## src/rtl/seven_seg_pkg.sv

```systemverilog
// Shared constants for the seven-segment scan driver: active-low hex segment table,
// blank pattern and segment bit positions (bit 6 = a ... bit 0 = g).
package seven_seg_pkg;

  localparam int unsigned SEG_A = 6;
  localparam int unsigned SEG_B = 5;
  localparam int unsigned SEG_C = 4;
  localparam int unsigned SEG_D = 3;
  localparam int unsigned SEG_E = 2;
  localparam int unsigned SEG_F = 1;
  localparam int unsigned SEG_G = 0;

  localparam logic [6:0] SEG_OFF = 7'b1111111;

  // Entry n is the segment pattern for nibble n; listed from F down to 0.
  localparam logic [15:0][6:0] HEX_SEG = {
    7'b0111000, 7'b0110000, 7'b1000010, 7'b0110001,
    7'b1100000, 7'b0001000, 7'b0000100, 7'b0000000,
    7'b0001111, 7'b0100000, 7'b0100100, 7'b1001100,
    7'b0000110, 7'b0010010, 7'b1001111, 7'b0000001
  };

endpackage

```

## src/rtl/seg_hex_decode.sv

```systemverilog
// Combinational hex nibble to active-low seven-segment decoder.
module seg_hex_decode
  import seven_seg_pkg::*;
(
  input  logic [3:0] nibble,
  output logic [6:0] seg
);

  assign seg = HEX_SEG[nibble];

endmodule

```

## src/rtl/seven_seg_scan.sv

```systemverilog
// Time-multiplexed hex seven-segment scanner with per-frame shadow capture and a
// ghosting guard at each digit change. Define SEVSEG_LZ_BLANK_EN for leading-zero blanking.
module seven_seg_scan
  import seven_seg_pkg::*;
#(
  parameter int unsigned NUM_DIGITS   = 4,
  parameter int unsigned REFRESH_DIV  = 100000,
  parameter int unsigned GUARD_CYCLES = 16
) (
  input  logic                      clk,
  input  logic                      reset,
  input  logic                      enable,
  input  logic [4*NUM_DIGITS-1:0]   value,
  input  logic [NUM_DIGITS-1:0]     blank,
  input  logic [NUM_DIGITS-1:0]     dp,
  output logic [6:0]                seg,
  output logic                      dp_n,
  output logic [NUM_DIGITS-1:0]     anode,
  output logic                      frame_done
);

  localparam int unsigned CW = (REFRESH_DIV > 1) ? $clog2(REFRESH_DIV) : 1;
  localparam int unsigned IW = (NUM_DIGITS > 1) ? $clog2(NUM_DIGITS) : 1;

  logic [CW-1:0]             cnt;
  logic [IW-1:0]             idx;
  logic [4*NUM_DIGITS-1:0]   value_sh;
  logic [NUM_DIGITS-1:0]     blank_sh;
  logic [NUM_DIGITS-1:0]     dp_sh;

  logic [NUM_DIGITS-1:0]     lz_blank;
  logic [NUM_DIGITS-1:0]     eff_blank;
  logic [NUM_DIGITS-1:0]     sel_n;
  logic [3:0]                cur_nib;
  logic                      cur_blank;
  logic                      cur_dp;
  logic                      cnt_last;
  logic                      idx_last;
  logic                      in_guard;
  logic [6:0]                dec_seg;

`ifdef SEVSEG_LZ_BLANK_EN
  logic lz_run;

  // Walk from the most significant digit down; a digit is suppressed while every
  // nibble from it upward is zero. Digit 0 always shows.
  always_comb begin
    lz_run   = 1'b1;
    lz_blank = '0;
    for (int i = NUM_DIGITS - 1; i >= 0; i--) begin
      lz_run      = lz_run & (value_sh[i*4 +: 4] == 4'h0);
      lz_blank[i] = (i != 0) && lz_run;
    end
  end
`else
  assign lz_blank = '0;
`endif

  assign eff_blank = blank_sh | lz_blank;

  always_comb begin
    cur_nib   = 4'h0;
    cur_blank = 1'b1;
    cur_dp    = 1'b0;
    sel_n     = '1;
    for (int i = 0; i < NUM_DIGITS; i++) begin
      if (idx == IW'(i)) begin
        cur_nib   = value_sh[i*4 +: 4];
        cur_blank = eff_blank[i];
        cur_dp    = dp_sh[i];
        sel_n[i]  = 1'b0;
      end
    end
  end

  assign cnt_last = (cnt == CW'(REFRESH_DIV - 1));
  assign idx_last = (idx == IW'(NUM_DIGITS - 1));
  assign in_guard = (cnt < CW'(GUARD_CYCLES));

  seg_hex_decode u_dec (
    .nibble (cur_nib),
    .seg    (dec_seg)
  );

  always_ff @(posedge clk) begin
    if (reset) begin
      cnt        <= '0;
      idx        <= '0;
      value_sh   <= '0;
      blank_sh   <= '0;
      dp_sh      <= '0;
      seg        <= SEG_OFF;
      dp_n       <= 1'b1;
      anode      <= '1;
      frame_done <= 1'b0;
    end else if (!enable) begin
      // Dark and tracking inputs, so re-enable starts at digit 0 with fresh data.
      cnt        <= '0;
      idx        <= '0;
      value_sh   <= value;
      blank_sh   <= blank;
      dp_sh      <= dp;
      seg        <= SEG_OFF;
      dp_n       <= 1'b1;
      anode      <= '1;
      frame_done <= 1'b0;
    end else begin
      // Segments follow the new digit immediately; the anode waits out the guard.
      seg        <= cur_blank ? SEG_OFF : dec_seg;
      dp_n       <= cur_blank | ~cur_dp;
      anode      <= (cur_blank | in_guard) ? '1 : sel_n;
      frame_done <= cnt_last & idx_last;
      if (cnt_last) begin
        cnt <= '0;
        if (idx_last) begin
          idx      <= '0;
          value_sh <= value;
          blank_sh <= blank;
          dp_sh    <= dp;
        end else begin
          idx <= idx + 1'b1;
        end
      end else begin
        cnt <= cnt + 1'b1;
      end
    end
  end

endmodule

```

## config.mk

```make
export PLATFORM = asap7
export DESIGN_NAME = seven_seg_scan
export DESIGN_NICKNAME = d
export VERILOG_FILES = /design/src/rtl/seven_seg_pkg.sv /design/src/rtl/seg_hex_decode.sv /design/src/rtl/seven_seg_scan.sv
export SDC_FILE = /design/constraint.sdc
export NUM_CORES = 1
export LEC_CHECK = 0
export ABC_AREA = 1
export BUFFER_PORTS_ARGS = -buffer_cell BUFx2_ASAP7_75t_R
export CAP_MARGIN = 20
export CORE_ASPECT_RATIO = 0.9
export CORE_MARGIN = 2.5
export CORE_UTILIZATION = 50
export CORNER = TC
export CTS_CLUSTER_DIAMETER = 50
export DETAILED_ROUTE_END_ITERATION = 12
export GPL_TIMING_DRIVEN = 0
export HOLD_SLACK_MARGIN = 3.0
export PLACE_DENSITY = 0.71
export SYNTH_ARGS = -nofsm -noshare
export SYNTH_HDL_FRONTEND = slang
export SYNTH_HIERARCHICAL = 1
export SYNTH_MINIMUM_KEEP_SIZE = 0
export SYNTH_SLANG_ARGS = --single-unit
```

## constraint.sdc

```tcl
# times in ps, capacitances in fF
create_clock -name clk -period 307 [get_ports clk]
set_clock_uncertainty 10 [all_clocks]
set_input_delay 61.4 -clock clk [delete_from_list [all_inputs] [get_ports clk]]
set_output_delay 61.4 -clock clk [all_outputs]
set_load 1 [all_outputs]
```

==> results of run 1 <==
## cell families after synthesis
| logic type | synth area share [%] |
|---|---|
| xor+xnor | 2.06 |
| buf+inv | 10.5 |
| compound gates | 21.8 |
| simple gates | 30.7 |
| flops | 35.0 |
## power groups by stage
stage                     logic [µW]  registers, µW  clock network, µW
after floorplan                 61.8            235                  0
after global placement          74.8            235                  0
after detailed placement        75.4            235                  0
after CTS                       76.5            225               95.1
after global routing            80.6            226                102
final                           76.1            225               93.1
## worst reg2reg max path: cells and delay by family (launching register included)
| kind | cells | stage delay [ps] |
|---|---|---|
| AOI/OAI and AO/OA | 3 | 82 |
| DFF | 1 | 75 |
| and+or+nand+nor | 3 | 72 |
| buffers and inverters | 3 | 64 |
## cell type report
class	instances	area [µm²]
Fill cell	489	36.7
Multi-Input combinational cell	219	25.5
Sequential cell	56	16.3
Timing Repair Buffer	52	3.95
Inverter	61	2.96
Buffer	14	1.92
Tap cell	66	1.92
Clock buffer	8	0.627
## registers in the layout, indices dropped and copies added, names as in the netlist
signal      flops
anode           4
blank_sh        4
cnt            17
dp_n            1
dp_sh           4
frame_done      1
idx             2
seg             7
value_sh       16
## per-layer routing
layer	GRT usage [%]	wire length [µm]	part of all wire (%)	vias to the layer above
M1	-	-	-	1234
M2	11.0	356	47	1475
M3	7.54	316	42	78
M4	2.07	59	7.8	21
M5	1.15	24	3.2	0
M6	0	0	0	0
M7	0	0	0	-
## final timing paths
check             slack (ps)  cells past startpoint                        to                start
setup / recovery           4                      9         seg[2]$_SDFF_PP1_  idx[1]$_SDFFE_PP0P_
hold / removal             6                      3  value_sh[6]$_SDFFE_PP0P_             value[6]
setup reg to reg           4                      9         seg[2]$_SDFF_PP1_  idx[1]$_SDFFE_PP0P_
hold reg to reg           51                      1        cnt[13]$_SDFF_PP0_   cnt[13]$_SDFF_PP0_
## metrics by stage
step / util [%] / area [µm²] / setup WS (ps) / power (µW) / std cells
6_report: 59.2 / 53.3 / 4.12 / 394 / 476
5_1_grt: 59.2 / 53.3 / -7.94 / 408 / 476
4_1_cts: 58.8 / 52.9 / 1.59 / 397 / 471
3_5_place_dp: 57.1 / 51.4 / -20.0 / 310 / 454
3_3_place_gp: 57.1 / 51.4 / -17.7 / 310 / 454
2_1_floorplan: - / 46.7 / 2.88 / 296 / 350
## timing repair
item	in CTS	in global routing
pin swaps	1	7
resized for setup	4	1
setup endpoints to repair	7	5
hold buffers	4	3
setup buffers	5	2
hold endpoints to repair	4	3
## synth_stat cells, drive strengths merged
library cell  instances  share of area (%)
OR2                   1               0.19
XOR2                  5                1.7
OR3                  10                1.9
NAND2                27                6.2
NAND3                 8                3.3
AOI22                 1               0.31
AND4                  3               0.66
OAI21                31                7.8
AND3                 12                2.3
AND2                  7                1.4
BUF                  14                4.2
AO221                 1               0.31
OA22                  4                1.3
INV                  61                6.3
AOI21                28                7.0
NOR3                  3                1.3
AO21                 10                1.9
AO22                  5                1.4
NOR2                 52                 13
OR4                   1               0.22
OA21                  7                1.5
AND5                  1               0.25
OAI22                 1               0.31
DFFHQN               56                 35
XNOR2                 1               0.34
==> qor.txt, run 1 <==
Outcome -> completed
Mapped Cells -> 350
CTS tree -> done
CP required -> 357 ps
Area Overhead vs Synth -> 14.2%
Worst setup SP type -> register
Syn Area/Cell -> 0.133 µm²
Yosys reg bits -> 56
Yosys cell types -> 38
IO Port Bufs -> 38
Leakage -> 0.0461 µW
Hold Vio Cnt, Final -> 0
Clk pin slew, worst setup/hold paths -> 47 ps
Global-route wire length before repair -> 1.26 mm
Logic pwr share -> 19.3%
Slew margin rel. -> 74.3%
Mapped Nets -> 377
Buffer and inverter count on the worst path -> 3
Clock power frac -> 23.6%
DP Wirelength -> 613 µm
Initial DRC count -> 38
WL final -> 756 µm
Crit-path cells -> BUFx6f, NOR2x2, AO22x1, AO221x1, BUFx12, INVx8, OAI21x1, AND2x2, OR3x1
Die area -> 215 µm²
Crit path max-delay family -> compound AO/OA/AOI/OAI gates
Clock tree buffer depth -> 2
Data arrival time of the critical path -> 352 ps
Synth Warn # -> 33
Internal power -> 283 µW
# IOs -> 40
Final period util -> 98.7%
Number of global-route vias before repair -> 2621
Die width -> 15.2 µm
CP peak stage delay -> 75 ps
Register area share after synthesis -> 35.0%
MaxCap Viol Count -> 0
NumNets Final -> 436
DR pass1 iterations -> 2
P per Cell Area -> 7400 mW/mm²
Final setup vio count -> 0
Die H -> 14.2 µm
DRC viols -> 0
N_diodes -> 0
RSZ-0062 raised after global routing -> true
Crit. End Element -> register
Worst Max-Slew Pin Slew -> 82.4 ps
DR WL/cell -> 1.59 µm
Net Sw Frac -> 28.1%
Pin count of the biggest net entering global routing -> 16
Core ar. -> 90.0 µm²
Mapped cell area -> 46.6 µm²
ANT nets after route -> 0
Gr usage total -> 4.45%
Initial Util -> 51.8%
Clock Latency Late Sink -> 59 ps
DR vias/cell -> 5.90
Minimum clock period -> 303 ps
Crit Path Max Fanout -> 8
H-tree depth -> 2
Number of buffers created by CTS -> 5
Critical setup path kind -> reg -> reg
Clock Sinks -> 56
Slew Viols, Final -> 0
VDD IR max -> 2400 µV
Via count -> 2808
NetSw -> 111 µW
Hold slack -> 6.36 ps
Clock root buffer -> BUFx2
Fmax -> 3.30 GHz
Most frequent cells in the layout -> DFFHQNx1, BUFx2, INVx1
Worst hold path type -> in -> reg
Setup TNS -> 0 ps
RD Place Congestion -> 0.544
Commonest non-fill, non-tap cell in the layout -> DFFHQNx1
Register share of total power -> 57.1%
Total gr overflow -> 0
Crit-path slowest cell -> DFFHQNx2
Share of cells above drive strength 1 -> 36.1%
Std cell rows -> 33
Note: power is estimated with default switching activity, not from simulation.
==> run 2: changes to the inputs <==
--- a/config.mk
+++ b/config.mk
@@ -5,7 +5,6 @@
 export SDC_FILE = /design/constraint.sdc
 export NUM_CORES = 1
 export LEC_CHECK = 0
-export ABC_AREA = 1
 export BUFFER_PORTS_ARGS = -buffer_cell BUFx2_ASAP7_75t_R
 export CAP_MARGIN = 20
 export CORE_ASPECT_RATIO = 0.9
@@ -16,7 +15,7 @@
 export DETAILED_ROUTE_END_ITERATION = 12
 export GPL_TIMING_DRIVEN = 0
 export HOLD_SLACK_MARGIN = 3.0
-export PLACE_DENSITY = 0.71
+export PLACE_DENSITY = 0.72
 export SYNTH_ARGS = -nofsm -noshare
 export SYNTH_HDL_FRONTEND = slang
 export SYNTH_HIERARCHICAL = 1
==> qor.txt, run 2 <==
Yosys reg bits -> 56 (unchanged)
RD Place Congestion -> 0.553 (+1.6%)
DP Wirelength -> 576 µm (-6.0%)
Crit. End Element -> register
Min-delay src -> value[13]
Minimum clock period -> 305 ps (+2.44 ps)
# IOs -> 40 (unchanged)
Register share of total power -> 58.6% (+1.5 points)
Gr usage total -> 4.65% (+0.19 points)
Synth Warn # -> 33 (unchanged)
Area Overhead vs Synth -> 15.4%
Crit Path Max Fanout -> 11 (+3)
Asr flop ratio synth -> 0% (unchanged)
Slew Viols, Final -> 0 (unchanged)
Worst Max-Slew Pin Slew -> 66.4 ps (-16.0 ps)
MaxCap Viol Count -> 0 (unchanged)
Via count -> 2773 (-1.2%)
DR vias/cell -> 6.52 (+11%)
CP required -> 358 ps (+2 ps)
Internal power -> 294 µW (+3.7%)
Worst-case reg-to-reg path depth -> 11 (+2)
Data arrival time of the critical path -> 357 ps (+4 ps)
Wire length on M2 -> 321 µm (-9.8%)
NumNets Final -> 391 (-10%)
Register area share after synthesis -> 40.5% (+5.5 points)
Share of cells above drive strength 1 -> 41.1% (+5.0 points)
Logic pwr share -> 15.9% (-3.4 points)
Hold path cells -> 2 (-1)
Final setup vio count -> 0 (unchanged)
Clock root buffer -> BUFx2
Mapped Nets -> 344 (-8.8%)
VDD IR max -> 2510 µV (+4.9%)
Net Sw Frac -> 24.6% (-3.5 points)
Most frequent cells in the layout -> BUFx2, DFFHQNx1, NAND2x1
Total gr overflow -> 0 (unchanged)
Initial Util -> 53.0% (+1.2 points)
Worst setup SP type -> register
H-tree depth -> 2 (unchanged)
M4 wire len -> 92 µm (+56%)
ANT nets after route -> 0 (unchanged)
NetSw -> 96.0 µW (-13%)
DR WL/cell -> 1.74 µm (+9.6%)
Die area -> 196 µm² (-9.0%)
Main area contributors after synthesis -> DFFHQNx1, OA211x2, NAND2x1, AO21x1, AND3x1
P per Cell Area -> 8370 mW/mm² (+13%)
Critical setup path kind -> reg -> reg
Slew margin rel. -> 79.3% (+5.0 points)
FF-to-FF End -> seg[6]$_SDFF_PP1_
Post-synth top flop -> DFFHQNx1
Global-route wire length before repair -> 1.20 mm (-5.0%)
Yosys cell types -> 32 (-16%)
CTS tree -> done
Fmax -> 3.28 GHz (-0.80%)
WHS Endpoint -> value_sh[13]$_SDFFE_PP0P_
Fin util -> 61.2% (+2.0 points)
Max reg flops -> 17 (unchanged)
Cts hold-fix bufs -> 0 (-4)
Core ar. -> 76.1 µm² (-15%)
Reg2reg start -> idx[0]$_SDFFE_PP0P_
DRC viols -> 0 (unchanged)
Syn Area/Cell -> 0.127 µm² (-4.5%)
Hold Vio Cnt, Final -> 0 (unchanged)
Die H -> 13.5 µm (-4.5%)
Clock Latency Late Sink -> 59 ps (about the same)
Mapped cell area -> 40.4 µm² (-13%)
Area leader, netlist -> DFFHQNx1
R2r setup slk -> 2 ps (-2 ps)
N_diodes -> 0 (unchanged)
Number of global-route vias before repair -> 2526 (-3.6%)
Most frequent cell after synthesis -> DFFHQNx1
Clock tree buffer depth -> 2 (unchanged)
Std cell rows -> 30 (-9.1%)
Worst hold path type -> in -> reg
Non-filler cells, final -> 425 (-11%)
Clk pin slew, worst setup/hold paths -> 48 ps (about the same)
Regs by FF count -> cnt x17, value_sh x16, seg x7
DR pass1 iterations -> 4 (+2)
M3 wire len -> 300 µm (-5.1%)
Clock Sinks -> 56 (unchanged)
RSZ-0062 raised after global routing -> true
Outcome -> completed
Final period util -> 99.5% (+0.79 points)
Synth top area share -> 40.5% (+5.5 points)
Die width -> 14.5 µm (-4.7%)
Top reg by flops -> cnt
Number of buffers created by CTS -> 5 (unchanged)
Clock power frac -> 25.5% (+1.9 points)
Initial DRC count -> 78 (+110%)
IO Port Bufs -> 38 (unchanged)
DP Cell Count -> 415 (-8.6%)
Synth cell count leaders -> DFFHQNx1, NAND2x1, AO21x1
Mapped Cells -> 317 (-9.4%)
Pin count of the biggest net entering global routing -> 17 (+1)
WL final -> 740 µm (-2.1%)
Leakage -> 0.0430 µW (-6.7%)
## run 2: cell count changes after synthesis, moves of 14 or more
cell     change
NOR2x1      -22
AO21x1      +26
NAND2x1     +20
OA211x2     +33
AOI21x1     -27
INVx1       -27
OAI21x1     -21
OR2x2       +14
NOR2x2      -26
## run 2: cell type report
cell class | count | area [µm²]
Clock buffer | 7 | 0.642
Buffer | 22 | 2.30
Multi-Input combinational cell | 209 | 21.0
Inverter | 29 | 1.46
Timing Repair Buffer | 41 | 3.03
Clock inverter | 1 | 0.0729
Fill cell | 421 | 29.5
Sequential cell | 56 | 16.3
Tap cell | 60 | 1.75
## run 2: critical path, stage by stage (launching register included)
cell      delay [ps]
DFFHQNx1          61
BUFx6f            27
BUFx12f           22
OR2x2             24
OAI21x1            8
AO21x1            22
BUFx6f            23
INVx5              9
AND2x4            20
AO32x1            29
AO21x2            25
OR2x2             22
## run 2: how the worst max path moves through the flow
stage,slack [ps],depth (start not counted),start,end
after floorplan,-3,11,idx[0]$_SDFFE_PP0P_,seg[0]$_SDFF_PP1_
after global placement,-20,11,idx[0]$_SDFFE_PP0P_,seg[0]$_SDFF_PP1_
after detailed placement,-21,11,idx[0]$_SDFFE_PP0P_,seg[0]$_SDFF_PP1_
after CTS,1,10,idx[0]$_SDFFE_PP0P_,seg[0]$_SDFF_PP1_
after global routing,-7,11,idx[0]$_SDFFE_PP0P_,seg[6]$_SDFF_PP1_
final,2,11,idx[0]$_SDFFE_PP0P_,seg[6]$_SDFF_PP1_
## run 2: logic make-up (layout without fill, tap and decap cells)
logic type               count (synthesis)  after routing  share of synthesized area (%)
adder cells (fa/ha/maj)                  1              1                          0.361
AND/OR/NAND/NOR                        116            116                           26.3
XOR/XNOR                                 5              5                           1.99
flip-flops                              56             56                           40.5
AO/OA/AOI/OAI                           87             87                           22.6
buffers and inverters                   52            100                           8.31
## run 2: metrics by stage
stage / cell area (µm²) / setup WS (ps) / hold WS [ps] / power, µW / setup TNS (ps)
2_1_floorplan: 40.5 / -2.93 / 56.6 / 287 / -5.29
3_5_place_dp: 45.1 / -20.9 / 60.2 / 299 / -105
4_1_cts: 46.1 / 1.20 / 13.8 / 391 / 0
5_1_grt: 46.6 / -6.89 / 10.3 / 401 / -30.5
3_3_place_gp: 45.1 / -20.2 / 58.9 / 298 / -102
6_report: 46.6 / 1.69 / 15.9 / 390 / 0
## run 2: routing by layer
metal	share of wire [%]	global-route usage, %	up-vias
M1	-	-	1182
M2	43	10.6	1431
M3	41	7.95	141
M4	12	2.92	19
M5	3.5	1.31	0
M6	0	0	0
M7	0	0	-
## run 2: power groups by stage
stage / registers [µW] / logic, µW / clock network, µW
after global placement: 238 / 59.8 / 0
after global routing: 229 / 65.6 / 106
final: 229 / 62.1 / 99.3
after floorplan: 238 / 48.8 / 0
after detailed placement: 238 / 60.3 / 0
after CTS: 229 / 61.4 / 101
## run 2: timing repair
item / CTS / global route
resized for setup: 7 / 7
setup buffers: 1 / 2
pin swaps: 0 / 0
hold endpoints to repair: 0 / 0
setup endpoints to repair: 7 / 26
==> run 3: changes to the inputs <==
--- a/config.mk
+++ b/config.mk
@@ -11,6 +11,7 @@
 export CORE_MARGIN = 2.5
 export CORE_UTILIZATION = 50
 export CORNER = TC
+export CTS_BUF_LIST = BUFx2_ASAP7_75t_R BUFx4_ASAP7_75t_R BUFx8_ASAP7_75t_R
 export CTS_CLUSTER_DIAMETER = 50
 export DETAILED_ROUTE_END_ITERATION = 12
 export GPL_TIMING_DRIVEN = 0
==> qor.txt, run 3 (synthesis gave the netlist of run 2 again) <==
Slew margin rel. -> 79.3% (about the same)
Number of global-route vias before repair -> 2534 (+0.32%)
RSZ-0062 raised after global routing -> true
IO Port Bufs -> 38 (unchanged)
Fillers -> 425 (+0.95%)
Leakage -> 0.0427 µW (-0.60%)
Area Overhead vs Synth -> 15.1%
Final setup vio count -> 0 (unchanged)
P per Cell Area -> 8130 mW/mm² (-2.9%)
WL final -> 742 µm (+0.27%)
Crit Path Max Fanout -> 11 (unchanged)
Tot Pwr -> 378 µW (-3.2%)
Area of the multi-input gates -> 21.0 µm² (unchanged)
Fmax -> 3.27 GHz (-0.26%)
Die area -> 196 µm² (unchanged)
Top reg by flops -> cnt
Clock tree buffer depth -> 2 (unchanged)
Critical setup path kind -> reg -> reg
Crit-path slowest cell -> DFFHQNx1
ANT nets after route -> 0 (unchanged)
Post-DP Area -> 45.1 µm² (unchanged)
Global-route wire length before repair -> 1.20 mm (+0.33%)
DR vias/cell -> 6.54 (+0.18%)
Core ar. -> 76.1 µm² (unchanged)
H-tree depth -> 2 (unchanged)
MaxCap Viol Count -> 0 (unchanged)
Clock Sinks -> 56 (unchanged)
Crit. End Element -> register
Slew Viols, Final -> 0 (unchanged)
Outcome -> completed
Storage cell area -> 16.3 µm² (unchanged)
Fin util -> 61.0% (-0.19 points)
DP Wirelength -> 576 µm (unchanged)
Final period util -> 99.7% (+0.26 points)
Std cell rows -> 30 (unchanged)
Crit-path cells -> BUFx6f, BUFx12f, OR2x2, OAI21x1, AO21x1, BUFx6f, INVx5, AND2x4, AO32x1, AO21x2, OR2x2
Worst setup margin -> 0.903 ps (-0.783 ps)
Share of cells above drive strength 1 -> 41.1% (unchanged)
Initial DRC count -> 86 (+10%)
Minimum clock period -> 306 ps (+0.783 ps)
Total gr overflow -> 0 (unchanged)
Clock Latency Late Sink -> 59 ps (about the same)
Hold Vio Cnt, Final -> 0 (unchanged)
Regs by FF count -> cnt x17, value_sh x16, seg x7
Pre-CTS WS -> -20.9 ps (unchanged)
Clock root buffer -> BUFx2
Most frequent cells in the layout -> BUFx2, DFFHQNx1, NAND2x1
CP peak stage delay -> 61 ps (about the same)
R2r setup slk -> 0.9 ps (about the same)
Gr usage total -> 4.66% (+0.018 points)
VDD IR max -> 1970 µV (-21%)
Data arrival time of the critical path -> 358 ps (about the same)
DR WL/cell -> 1.75 µm (+0.27%)
CTS tree -> done
Via count -> 2778 (+0.18%)
Initial Util -> 53.0% (unchanged)
Worst hold path type -> in -> reg
CP required -> 359 ps (about the same)
NumNets Final -> 391 (unchanged)
Number of buffers created by CTS -> 5 (unchanged)
Die H -> 13.5 µm (unchanged)
# IOs -> 40 (unchanged)
N_diodes -> 0 (unchanged)
RD Place Congestion -> 0.553 (unchanged)
Pin count of the biggest net entering global routing -> 17 (unchanged)
Clk pin slew, worst setup/hold paths -> 48 ps (about the same)
Design area -> 46.4 µm² (-0.31%)
Worst Max-Slew Pin Slew -> 66.4 ps (-0.0240 ps)
DR pass1 iterations -> 4 (unchanged)
Die width -> 14.5 µm (unchanged)
DRC viols -> 0 (unchanged)
Max reg flops -> 17 (unchanged)
Worst setup SP type -> register
[run 3: cell types whose count changed in the layout (fill, tap and decap cells not counted), sizes merged]
cell | previous run | this run
INV | 30 | 31
BUF | 70 | 69
[run 3: final cells by class]
| class | instances | area share, % |
|---|---|---|
| multi-input combinational | 209 | 45.2 |
| sequential | 56 | 35.2 |
| timing repair buffer | 41 | 6.53 |
| buffer | 22 | 4.96 |
| tap | 60 | 3.77 |
| inverter | 29 | 3.14 |
| clock buffer | 6 | 0.942 |
| clock inverter | 2 | 0.283 |
[run 3: per-layer routing]
| metal | track usage [%] | routed length, µm |
|---|---|---|
| M2 | 10.6 | 319 |
| M3 | 7.96 | 303 |
| M4 | 2.92 | 93 |
| M5 | 1.37 | 26 |
| M6 | 0 | 0 |
| M7 | 0 | 0 |
[run 3: path summary, 6_finish.rpt]
path,start,endpoint,cells past startpoint
hold reg to reg,cnt[2]$_SDFF_PP0_,cnt[2]$_SDFF_PP0_,2
setup / recovery,idx[0]$_SDFFE_PP0P_,seg[6]$_SDFF_PP1_,11
hold / removal,value[13],value_sh[13]$_SDFFE_PP0P_,2
setup reg to reg,idx[0]$_SDFFE_PP0P_,seg[6]$_SDFF_PP1_,11
[run 3: worst max-delay path, delay by kind of cell (launching register included)]
family / cells / cell delay (ps)
DFF: 1 / 61
and+or+nand+nor: 3 / 67
AOI/OAI and AO/OA: 4 / 84
buffers and inverters: 4 / 82
[run 3: what timing repair did]
action	in CTS	in global routing
gates resized for setup	7	7
setup buffers	1	2
pin swaps	0	0
hold buffers	0	0
setup endpoints to repair	7	26
[run 3: through the flow]
step / TNS [ps] / hold WS [ps] / cells
floorplan: -5.29 / 56.6 / 317
global placement: -102 / 58.9 / 415
detailed placement: -105 / 60.2 / 415
CTS: 0 / 13.5 / 423
global route: -30.9 / 10.0 / 425
finish: 0 / 15.3 / 425
[run 3: where the power goes]
| part | internal, µW | switching [µW] |
|---|---|---|
| clock network | 22.2 | 64.7 |
| registers | 223 | 5.94 |
| logic | 36.4 | 25.7 |
